$ cat src/rtl/dec_scan_n_if.sv
// Bus between the control logic and dec_scan_n: control inputs toward the
// decoder, registered one-hot strobe, current index and wrap pulse back.
interface dec_scan_n_if #(
    parameter int N = 3
);
    logic              en;
    logic              mode;
    logic              load;
    logic [N-1:0]      a;
    logic [(1<<N)-1:0] d;
    logic [N-1:0]      idx;
    logic              wrap;

    // Controller side: drives the controls, observes the strobes.
    modport master (
        output en, mode, load, a,
        input  d, idx, wrap
    );

    // Decoder side.
    modport slave (
        input  en, mode, load, a,
        output d, idx, wrap
    );
endinterface

$ cat src/rtl/dec_scan_n.sv
// Registered N-to-2^N one-hot decoder with a loadable index and an auto-scan
// sequencer that advances the active output every DWELL enabled cycles.
// All outputs come straight from flops; nothing is combinational from inputs.
module dec_scan_n #(
    parameter int N     = 3,
    parameter int DWELL = 4
) (
    input  logic         clk,
    input  logic         rst_n,
    dec_scan_n_if.slave  bus
);
    localparam int W  = 1 << N;
    localparam int CW = (DWELL > 1) ? $clog2(DWELL) : 1;

    localparam logic [CW-1:0] CNT_LAST = CW'(DWELL - 1);
    localparam logic [N-1:0]  IDX_LAST = {N{1'b1}};
    localparam logic [W-1:0]  ONE_HOT0 = W'(1);

    logic [N-1:0]  idx_q,  idx_d;
    logic [CW-1:0] cnt_q,  cnt_d;
    logic          act_q,  act_d;
    logic [W-1:0]  d_q,    d_d;
    logic          wrap_q, wrap_d;

    // Next-state: en gates everything, load beats a scan step, scan advances
    // the index once the dwell counter reaches its last value.
    always_comb begin
        // NOTE: every output of this block gets a default first so no path can leave it unassigned and infer a latch.
        idx_d  = idx_q;
        cnt_d  = cnt_q;
        act_d  = 1'b0;
        wrap_d = 1'b0;
        d_d    = '0;
        if (bus.en) begin
            act_d = 1'b1;
            if (bus.load) begin
                idx_d = bus.a;
                cnt_d = '0;
            end else if (bus.mode) begin
                if (cnt_q == CNT_LAST) begin
                    cnt_d  = '0;
                    idx_d  = idx_q + N'(1);
                    wrap_d = (idx_q == IDX_LAST);
                end else begin
                    cnt_d = cnt_q + CW'(1);
                end
            end
            // d always reflects the index that is being registered this edge.
            d_d = ONE_HOT0 << idx_d;
        end
    end

    // State registers with synchronous active-low reset.
    always_ff @(posedge clk) begin
        // NOTE: sequential state uses non-blocking assignments so every flop samples pre-edge values.
        if (!rst_n) begin
            idx_q  <= '0;
            cnt_q  <= '0;
            act_q  <= 1'b0;
            d_q    <= '0;
            wrap_q <= 1'b0;
        end else begin
            idx_q  <= idx_d;
            cnt_q  <= cnt_d;
            act_q  <= act_d;
            d_q    <= d_d;
            wrap_q <= wrap_d;
        end
    end

    assign bus.d    = d_q;
    assign bus.idx  = idx_q;
    assign bus.wrap = wrap_q;

    // act_q is kept as architectural state; d_q already encodes it.
    logic unused_act;
    assign unused_act = act_q;
endmodule

$ cat src/flat_wrapper.sv
// flat-port wrapper written by rule: the top's interface ports become plain ports
module dec_scan_n_flat 
#(
    parameter int N     = 3,
    parameter int DWELL = 4
)
  (clk, rst_n, bus_en, bus_mode, bus_load, bus_a, bus_d, bus_idx, bus_wrap);
  dec_scan_n_if #(.N(N)) bus_i ();
  input  logic clk;
  input  logic rst_n;
  input wire logic [$bits(bus_i.en)-1:0] bus_en;
  input wire logic [$bits(bus_i.mode)-1:0] bus_mode;
  input wire logic [$bits(bus_i.load)-1:0] bus_load;
  input wire logic [$bits(bus_i.a)-1:0] bus_a;
  output wire logic [$bits(bus_i.d)-1:0] bus_d;
  output wire logic [$bits(bus_i.idx)-1:0] bus_idx;
  output wire logic [$bits(bus_i.wrap)-1:0] bus_wrap;
  assign bus_i.en = bus_en;
  assign bus_i.mode = bus_mode;
  assign bus_i.load = bus_load;
  assign bus_i.a = bus_a;
  assign bus_d = bus_i.d;
  assign bus_idx = bus_i.idx;
  assign bus_wrap = bus_i.wrap;
  dec_scan_n #(.N(N), .DWELL(DWELL)) u_core (.clk(clk), .rst_n(rst_n), .bus(bus_i));
endmodule
$ cat config.mk
export PLATFORM = ihp-sg13g2
export DESIGN_NAME = dec_scan_n_flat
export DESIGN_NICKNAME = d
export VERILOG_FILES = /design/src/rtl/dec_scan_n_if.sv /design/src/rtl/dec_scan_n.sv /design/src/flat_wrapper.sv
export SDC_FILE = /design/constraint.sdc
export NUM_CORES = 1
export LEC_CHECK = 0
export ABC_AREA = 1
export BUFFER_PORTS_ARGS = -buffer_cell sg13g2_buf_2
export CAP_MARGIN = 20
export CORE_AREA = 30 30 93 96
export DETAILED_ROUTE_END_ITERATION = 8
export DIE_AREA = 0 0 123 126
export RECOVER_POWER = 25
export SLEW_MARGIN = 20
export SYNTH_ARGS = -nofsm -noshare
export SYNTH_HDL_FRONTEND = slang
export SYNTH_SLANG_ARGS = --single-unit
$ cat constraint.sdc
create_clock -name clk -period 0.8 [get_ports clk]
set_input_delay 0.16 -clock clk [delete_from_list [all_inputs] [get_ports clk]]
set_output_delay 0.16 -clock clk [all_outputs]
set_load 0.02 [all_outputs]
==> flow_summary.toml, run 1 <==
[drt]
drt-total-wl_um = 2600
dr_total_vias = 642
viasPerCell = 4.55
drc_errors = 0
dr_wl_metal4_um = 15
drtIter0Drc = 39
first_pass_iters = 2
ant_nets = 0
wire_per_inst_um = 18.4
drt-metal2-wl_um = 1420
route.metal3.wl_um = 1160
routed.top_layer = "Metal4"

[global_routing]
antenna_found_initial = 0
overflow = 0
grt_first_pass_wirelength_um = 4050
grt_pass1_vias = 672
grt_max_degree = 9
track_usage_pct = 2.37

[yosys]
ys_seq_area_share_pct = 55.3
muxShareOfSynthArea_pct = 0
yosys_most_used_dff = "dfrbpq_1"
netlist_area_um2 = 1240
synth_commonest_cells = "nand2_1 (20), dfrbpq_1 (14), nor2_1 (13)"
yosysTopAreaCellShare_pct = 55.3
synthXorXnorAreaFrac_pct = 0
synth.distinct_cells = 16
syn_inst = 84
synth_largest_area_cell = "dfrbpq_1"
ys_ff_latch = 14
avgSynthCellArea_um2 = 14.8
synth_area_leaders = "dfrbpq_1 (55%), nand2_1 (12%), nor2_1 (7.6%)"
synth_compound_area_share_pct = 5.85
synth_most_common_cell = "nand2_1"
synth_comb_area_leader = "simple AND/OR/NAND/NOR gates"
yosysWarnings = 1
yosys.area_share.simple_pct = 33.2

[flow_run]
drv_cap = 0

[final_layout]
diodes = 0
fin_area_um2 = 1830
nNetsFinal = 150
nFillCells = 267
layout-drive-gt1-share_pct = 42.6
post-route-util_pct = 45.7
area_growth_pct = 47.7

[clock_network]
clkSinkCount = 14
worstSkewPairLatency_ns = 0.18
cts_hold_buf = 0
clk_path_buf_depth = 2
cts_buffers = 3
cts_tree = "built"
root_buffer = "buf_2"
clk_transition_reported_paths_ns = 0.08
cts-htree-levels = 1

[floorplan]
rows = 17
start_util_pct = 31.0
die_h_um = 126
ioPinCount = 20
taps = 0
core_area_um2 = 4010
dieArea_um2 = 15500
die_w_um = 123

[worst_hold_path]
min_path_cells = 3
min_from = "bus_load"
hold_class = "primary input to register"
min_to = "u_core.bus.wrap"

[timing]
grt_setup_unrepaired = "yes"
skew_ns = 0.00489
tightest_slew_ns = 0.163
setup_violations = 11
clock.fmax_mhz = 1120
drv_fanout = 0
timing.final.hold_violations = 0
hold_ws_ns = 0.212
layout_setup_ws_ns = -0.0914
drv_slew = 0
finalCritPeriodShare_pct = 111
period_minus_slack_ns = 0.891
relSlewSlack_pct = 93.5

[power_and_ir_drop]
p_leak_nw = 141
max-vdd-ir-drop_mv = 3.32
powerDensity_nw_per_um2 = 738
p_total_w = 0.00135

[critical_path]
worstSetupPathType = "register to register"
rr_endpoint = "u_core.bus.d[2]"
critPathMaxFanout = 3
crit_arrival_ns = 0.97
critPathRequiredTime_ns = 0.87
rr_worst_depth = 6
worst_setup_path_end_kind = "register"
startpoint_type = "register"
rrSetupSlack_ns = -0.09
r2r-start = "u_core.cnt_q[0]"

[outcome]
status = "finished, violations left"
failed_checks = "negative setup slack"

[place]
gp_congestion = 0.508
port-buffer-count = 19
dpl_cell_area_um2 = 1670
dp_hpwl_um = 2130
## power breakdown
part	total, W	internal (W)	switching (W)
Combinational	0.000150	0.0000603	0.0000897
Clock	0.000234	0.0000896	0.000144
Sequential	0.000969	0.000962	0.00000714
Total	0.00135	0.00111	0.000241
## how the worst max path moves through the flow
stage,end,slack [ns],cells past startpoint,from
floorplan,u_core.bus.d[0],0.01,5,u_core.bus.idx[1]
global placement,u_core.bus.d[3],-0.08,7,bus_mode
detailed placement,u_core.bus.d[3],-0.1,7,bus_mode
CTS,u_core.bus.d[1],-0.08,6,u_core.cnt_q[0]
global route,u_core.bus.d[2],-0.16,6,u_core.cnt_q[0]
finish,u_core.bus.d[2],-0.09,6,u_core.cnt_q[0]
## metrics by stage
step	cells	TNS, ns	setup slack [ns]
final	141	-0.808	-0.0914
after global placement	135	-0.639	-0.0756
after global routing	141	-1.67	-0.159
after floorplan	97	0	0.0105
after detailed placement	135	-0.784	-0.0990
after CTS	142	-0.786	-0.0833
## layout by cell type (no fill, tap or decap), drive strengths merged
cell and count:
a21oi 6, buf 45, dfrbpq 14, inv 10, nand2 23, nand2b 1, nand3 4, nand4 1
nor2 15, nor2b 2, nor3 3, nor4 1, o21ai 2, tiehi 14
## state kept, by name (all words and copies together), names as in the netlist
name,count
u_core.bus.d,8
u_core.bus.idx,3
u_core.bus.wrap,1
u_core.cnt_q,2
## layer usage
layer	track usage (%)	vias to the layer above
Metal1	-	375
Metal2	5.41	261
Metal5	0	-
Metal4	0	0
Metal3	4.21	6
## worst max-delay path, cell delays in order, from the launching register on
cell      delay [ns]
dfrbpq_2        0.22
nand3_1         0.16
a21oi_2         0.11
buf_2           0.09
a21oi_2         0.09
nand2_2         0.07
nor2_2          0.04
## what timing repair did
item | CTS | global route
endpoints found under the setup margin | 11 | 13
pin swaps | 8 | 12
gates resized for setup | 15 | 15
setup buffers | 3 | 2
## kinds of logic (layout without fill, tap and decap cells)
logic type | after synthesis | in the layout
compound gates | 8 | 8
buf+inv | 11 | 55
flops | 14 | 14
other cells | 1 | 14
simple gates | 50 | 50
## cell type report
cell class	instances	area [um^2]	share of cell area, %
tie cells	14	102	5.54
clock buffers	4	34.5	1.88
multi-input cells	58	597	32.6
repair buffers	41	348	19.0
flip-flops and latches	14	695	37.9
inverters	10	56.2	3.07
No activity file was read; power rests on OpenSTA's default activity.
==> run 2: changes to the inputs <==
Settings changed: PLACE_DENSITY_LB_ADDON set to 0.08.
==> flow_summary.toml, run 2 (same netlist as run 1, synthesis figures left out) <==
[critical_path]
critPathMaxFanout = 5
cp_top_family = "simple AND/OR/NAND/NOR gates"
crit_chain = "nand3_1 -> buf_1 -> nor2_2 -> nand2_2 -> nand3_1 -> nand2_2 -> nor2_1"
startpoint_type = "register"
crit_arrival_ns = 0.98
worstSetupPathType = "register to register"
slowest_stage = "dfrbpq_2"
cp_num_buf_inv = 1
slowest_delay_ns = 0.22
worst_setup_path_end_kind = "register"
critPathRequiredTime_ns = 0.86

[power_and_ir_drop]
powerDensity_nw_per_um2 = 731
p_total_w = 0.00136
max-vdd-ir-drop_mv = 5.02
p_leak_nw = 139

[final_layout]
layout-drive-gt1-share_pct = 40.0
layout.cells.non_filler = 145
post-route-util_pct = 46.2
area_growth_pct = 49.4
diodes = 0
mostFrequentLayoutCell = "buf_1"
largest_reg_flops = 8
nFillCells = 265
final_cell_mix = "buf_1 (24), buf_2 (22), nand2_2 (15)"
nNetsFinal = 154

[clock_network]
clk_transition_reported_paths_ns = 0.08
clkSinkCount = 14
cts_buffers = 3
clk_path_buf_depth = 2
worstSkewPairLatency_ns = 0.18
root_buffer = "buf_2"
cts-htree-levels = 1
cts_tree = "built"

[floorplan]
start_util_pct = 31.0
taps = 0
rows = 17
die_w_um = 123
die_h_um = 126
core_area_um2 = 4010
ioPinCount = 20
dieArea_um2 = 15500

[place]
port-buffer-count = 19
gp_congestion = 0.491
dp_hpwl_um = 2190
dp_cells = 132

[timing]
period_minus_slack_ns = 0.917
tightest_slew_ns = 0.181
clock.fmax_mhz = 1090
layout_setup_ws_ns = -0.117
grt_setup_unrepaired = "yes"
relSlewSlack_pct = 92.8
setup_violations = 12
skew_ns = 0.00171
finalSetupTns_ns = -1.08
timing.final.hold_violations = 0
drv_fanout = 0
finalCritPeriodShare_pct = 115
drv_slew = 0

[global_routing]
track_usage_pct = 2.64
antenna_found_initial = 0
overflow = 0
grt_max_degree = 9
grt_pass1_vias = 698
grt_first_pass_wirelength_um = 4480

[outcome]
status = "finished, violations left"
failed_checks = "negative setup slack"

[drt]
dr_total_vias = 653
drtIter0Drc = 25
drc_errors = 0
wire_per_inst_um = 19.4
first_pass_iters = 4
ant_nets = 0
drt-total-wl_um = 2810
viasPerCell = 4.50

[flow_run]
drv_cap = 0

[worst_hold_path]
hold_class = "primary input to register"
==> run 2: cell types whose count changed in the layout (fill, tap and decap cells not counted) <==
cell / delta
buf_1: +2
buf_4: +2
dfrbpq_1: +1
dfrbpq_2: -1
inv_1: +1
inv_2: -1
nor3_1: +1
nor3_2: -1
nor4_1: +1
nor4_2: -1
==> run 2: cell type report <==
class / count / area (um^2) / share of cell area [%]
clock buffers: 4 / 34.5 / 1.86
flip-flops and latches: 14 / 693 / 37.4
tie cells: 14 / 102 / 5.48
repair buffers: 45 / 392 / 21.1
inverters: 10 / 54.4 / 2.94
multi-input cells: 58 / 579 / 31.2
==> run 2: where the power goes <==
part,internal [W],switching [W]
Combinational,0.0000639,0.0000893
Clock,0.0000896,0.000143
Sequential,0.000962,0.00000857
Total,0.00112,0.000241
==> run 2: worst paths after layout <==
check                                  startpoint           endpoint  slack, ns  cells past startpoint
worst max-delay path              u_core.cnt_q[1]    u_core.bus.d[7]      -0.12                      7
worst min-delay path                       bus_en    u_core.bus.wrap       0.17                      3
worst max register to register    u_core.cnt_q[1]    u_core.bus.d[7]      -0.12                      7
worst min register to register  u_core.bus.idx[1]  u_core.bus.idx[1]       0.34                      2
==> run 2: routing by layer <==
metal	up-vias	wire, um	GRT usage (%)
Metal5	-	0	0
Metal1	383	-	-
Metal2	261	1620	7.26
Metal4	0	75	0
Metal3	9	1120	3.76
==> run 2: per-stage QoR <==
stage	setup WS, ns	cell area (um^2)	hold slack, ns
2_1_floorplan	0.0105	1340	0.235
5_1_grt	-0.214	1850	0.164
3_3_place_gp	-0.119	1640	0.320
3_5_place_dp	-0.135	1640	0.319
6_report	-0.117	1850	0.172
4_1_cts	-0.0915	1780	0.160
==> run 2: timing repair <==
action / CTS / global route
hold buffers: 0 / 0
setup buffers: 7 / 2
setup endpoints to repair: 11 / 14
pin swaps: 3 / 6
gates resized for setup: 14 / 14
gates cloned: 0 / 0
==> run 2: worst min-delay path: stages <==
cell and delay (ns):
buf_2 0.06, nand2_1 0.05, nor4_1 0.06
==> run 3: changes to the inputs <==
Settings changed: SKIP_CTS_REPAIR_TIMING set to 1.
==> flow_summary.toml, run 3 (same netlist as run 1, synthesis figures left out) <==
[global_routing]
antenna_found_initial = 0
overflow = 0
track_usage_pct = 2.45
grt_max_degree = 9
grt_pass1_vias = 657
grt_first_pass_wirelength_um = 4130

[final_layout]
layout-drive-gt1-share_pct = 35.3
largest_reg_flops = 8
nNetsFinal = 148
final_cell_mix = "buf_1 (21), buf_2 (19), tiehi (14)"
mostFrequentLayoutCell = "buf_1"
area_growth_pct = 43.3
diodes = 0
nFillCells = 272

[flow_run]
drv_cap = 0

[worst_hold_path]
min_path_cells = 3
min_to = "u_core.bus.wrap"
min_from = "bus_en"
hold_class = "primary input to register"

[clock_network]
worstSkewPairLatency_ns = 0.18
clk_path_buf_depth = 2
cts_tree = "built"
clkSinkCount = 14
cts-htree-levels = 1
clk_transition_reported_paths_ns = 0.09
cts_buffers = 3
root_buffer = "buf_2"

[floorplan]
rows = 17
taps = 0
start_util_pct = 31.0
ioPinCount = 20
die_h_um = 126
dieArea_um2 = 15500
core_area_um2 = 4010
die_w_um = 123

[critical_path]
crit_arrival_ns = 0.98
r2r-start = "u_core.cnt_q[0]"
worstSetupPathType = "register to register"
startpoint_type = "register"
rr_endpoint = "u_core.bus.d[4]"
worst_setup_path_end_kind = "register"
crit_chain = "nand3_1 -> buf_1 -> nor2_2 -> nand2_2 -> nand3_1 -> nand2_2 -> nor2_1"
rrSetupSlack_ns = -0.12
slowest_delay_ns = 0.23
rr_worst_depth = 7
cp_top_family = "simple AND/OR/NAND/NOR gates"
critPathMaxFanout = 5
slowest_stage = "dfrbpq_2"
critPathRequiredTime_ns = 0.86
cp_num_buf_inv = 1

[timing]
grt_setup_unrepaired = "yes"
setup_violations = 11
period_minus_slack_ns = 0.921
drv_fanout = 0
layout_setup_ws_ns = -0.121
skew_ns = 0.00728
clock.fmax_mhz = 1090
relSlewSlack_pct = 93.2
timing.final.hold_violations = 0
tightest_slew_ns = 0.170
finalCritPeriodShare_pct = 115
drv_slew = 0

[place]
gp_congestion = 0.491
place_ws_ns = -0.135
dp_hpwl_um = 2190
port-buffer-count = 19

[outcome]
status = "finished, violations left"
failed_checks = "negative setup slack"

[drt]
drt-total-wl_um = 2580
ant_nets = 0
drtIter0Drc = 66
viasPerCell = 4.50
first_pass_iters = 4
route.metal3.wl_um = 1080
drt-metal2-wl_um = 1410
dr_total_vias = 626
routed.top_layer = "Metal4"
drc_errors = 0
dr_wl_metal4_um = 88
wire_per_inst_um = 18.6

[power_and_ir_drop]
p_leak_nw = 142
max-vdd-ir-drop_mv = 4.72
p_total_w = 0.00135
powerDensity_nw_per_um2 = 757
-- run 3: changes by cell type in the layout (fill, tap and decap cells not counted), moves of 2 or more --
cell	before	now
nand2_1	8	10
buf_2	22	19
buf_1	24	21
nand2_2	15	13
-- run 3: worst max path at each step --
stage | startpoint | to | slack (ns) | cells after the start
final | u_core.cnt_q[0] | u_core.bus.d[4] | -0.12 | 7
after global routing | u_core.cnt_q[0] | u_core.bus.d[4] | -0.21 | 7
after CTS | u_core.cnt_q[0] | u_core.bus.d[4] | -0.17 | 7
after detailed placement | u_core.cnt_q[0] | u_core.bus.d[4] | -0.13 | 7
after global placement | bus_mode | u_core.bus.d[5] | -0.12 | 8
after floorplan | u_core.bus.idx[1] | u_core.bus.d[0] | 0.01 | 5
-- run 3: routing by layer --
layer   GRT usage, %  vias to the layer above
Metal5             0                        -
Metal4             0                        0
Metal3          3.62                       12
Metal2          6.54                      244
Metal1             -                      370
-- run 3: metrics by stage --
step / instance area (um^2) / instances / utilization (%) / hold WS, ns / TNS, ns
floorplan: 1340 / 97 / - / 0.235 / 0
global placement: 1640 / 132 / 41.0 / 0.320 / -1.21
detailed placement: 1640 / 132 / 41.0 / 0.319 / -1.28
CTS: 1680 / 136 / 41.9 / 0.161 / -1.64
global route: 1780 / 139 / 44.3 / 0.167 / -2.13
finish: 1780 / 139 / 44.3 / 0.166 / -1.17
-- run 3: cell type report --
class	instances	area, um^2	share of cell area (%)
sequential	14	693	39.0
tie	14	102	5.71
clock buffer	4	34.5	1.94
inverter	10	54.4	3.06
multi-input combinational	58	552	31.0
timing repair buffer	39	343	19.3
-- run 3: power by group --
part	total, W	switching [W]	internal, W
logic	0.000140	0.0000816	0.0000586
clock network	0.000235	0.000146	0.0000897
registers	0.000971	0.00000947	0.000961
-- run 3: worst reg2reg max path: stages (launching register included) --
cell and delay [ns]:
dfrbpq_2 0.23, nand3_1 0.13, buf_1 0.10, nor2_2 0.06
nand2_2 0.05, nand3_1 0.05, nand2_2 0.09, nor2_1 0.07
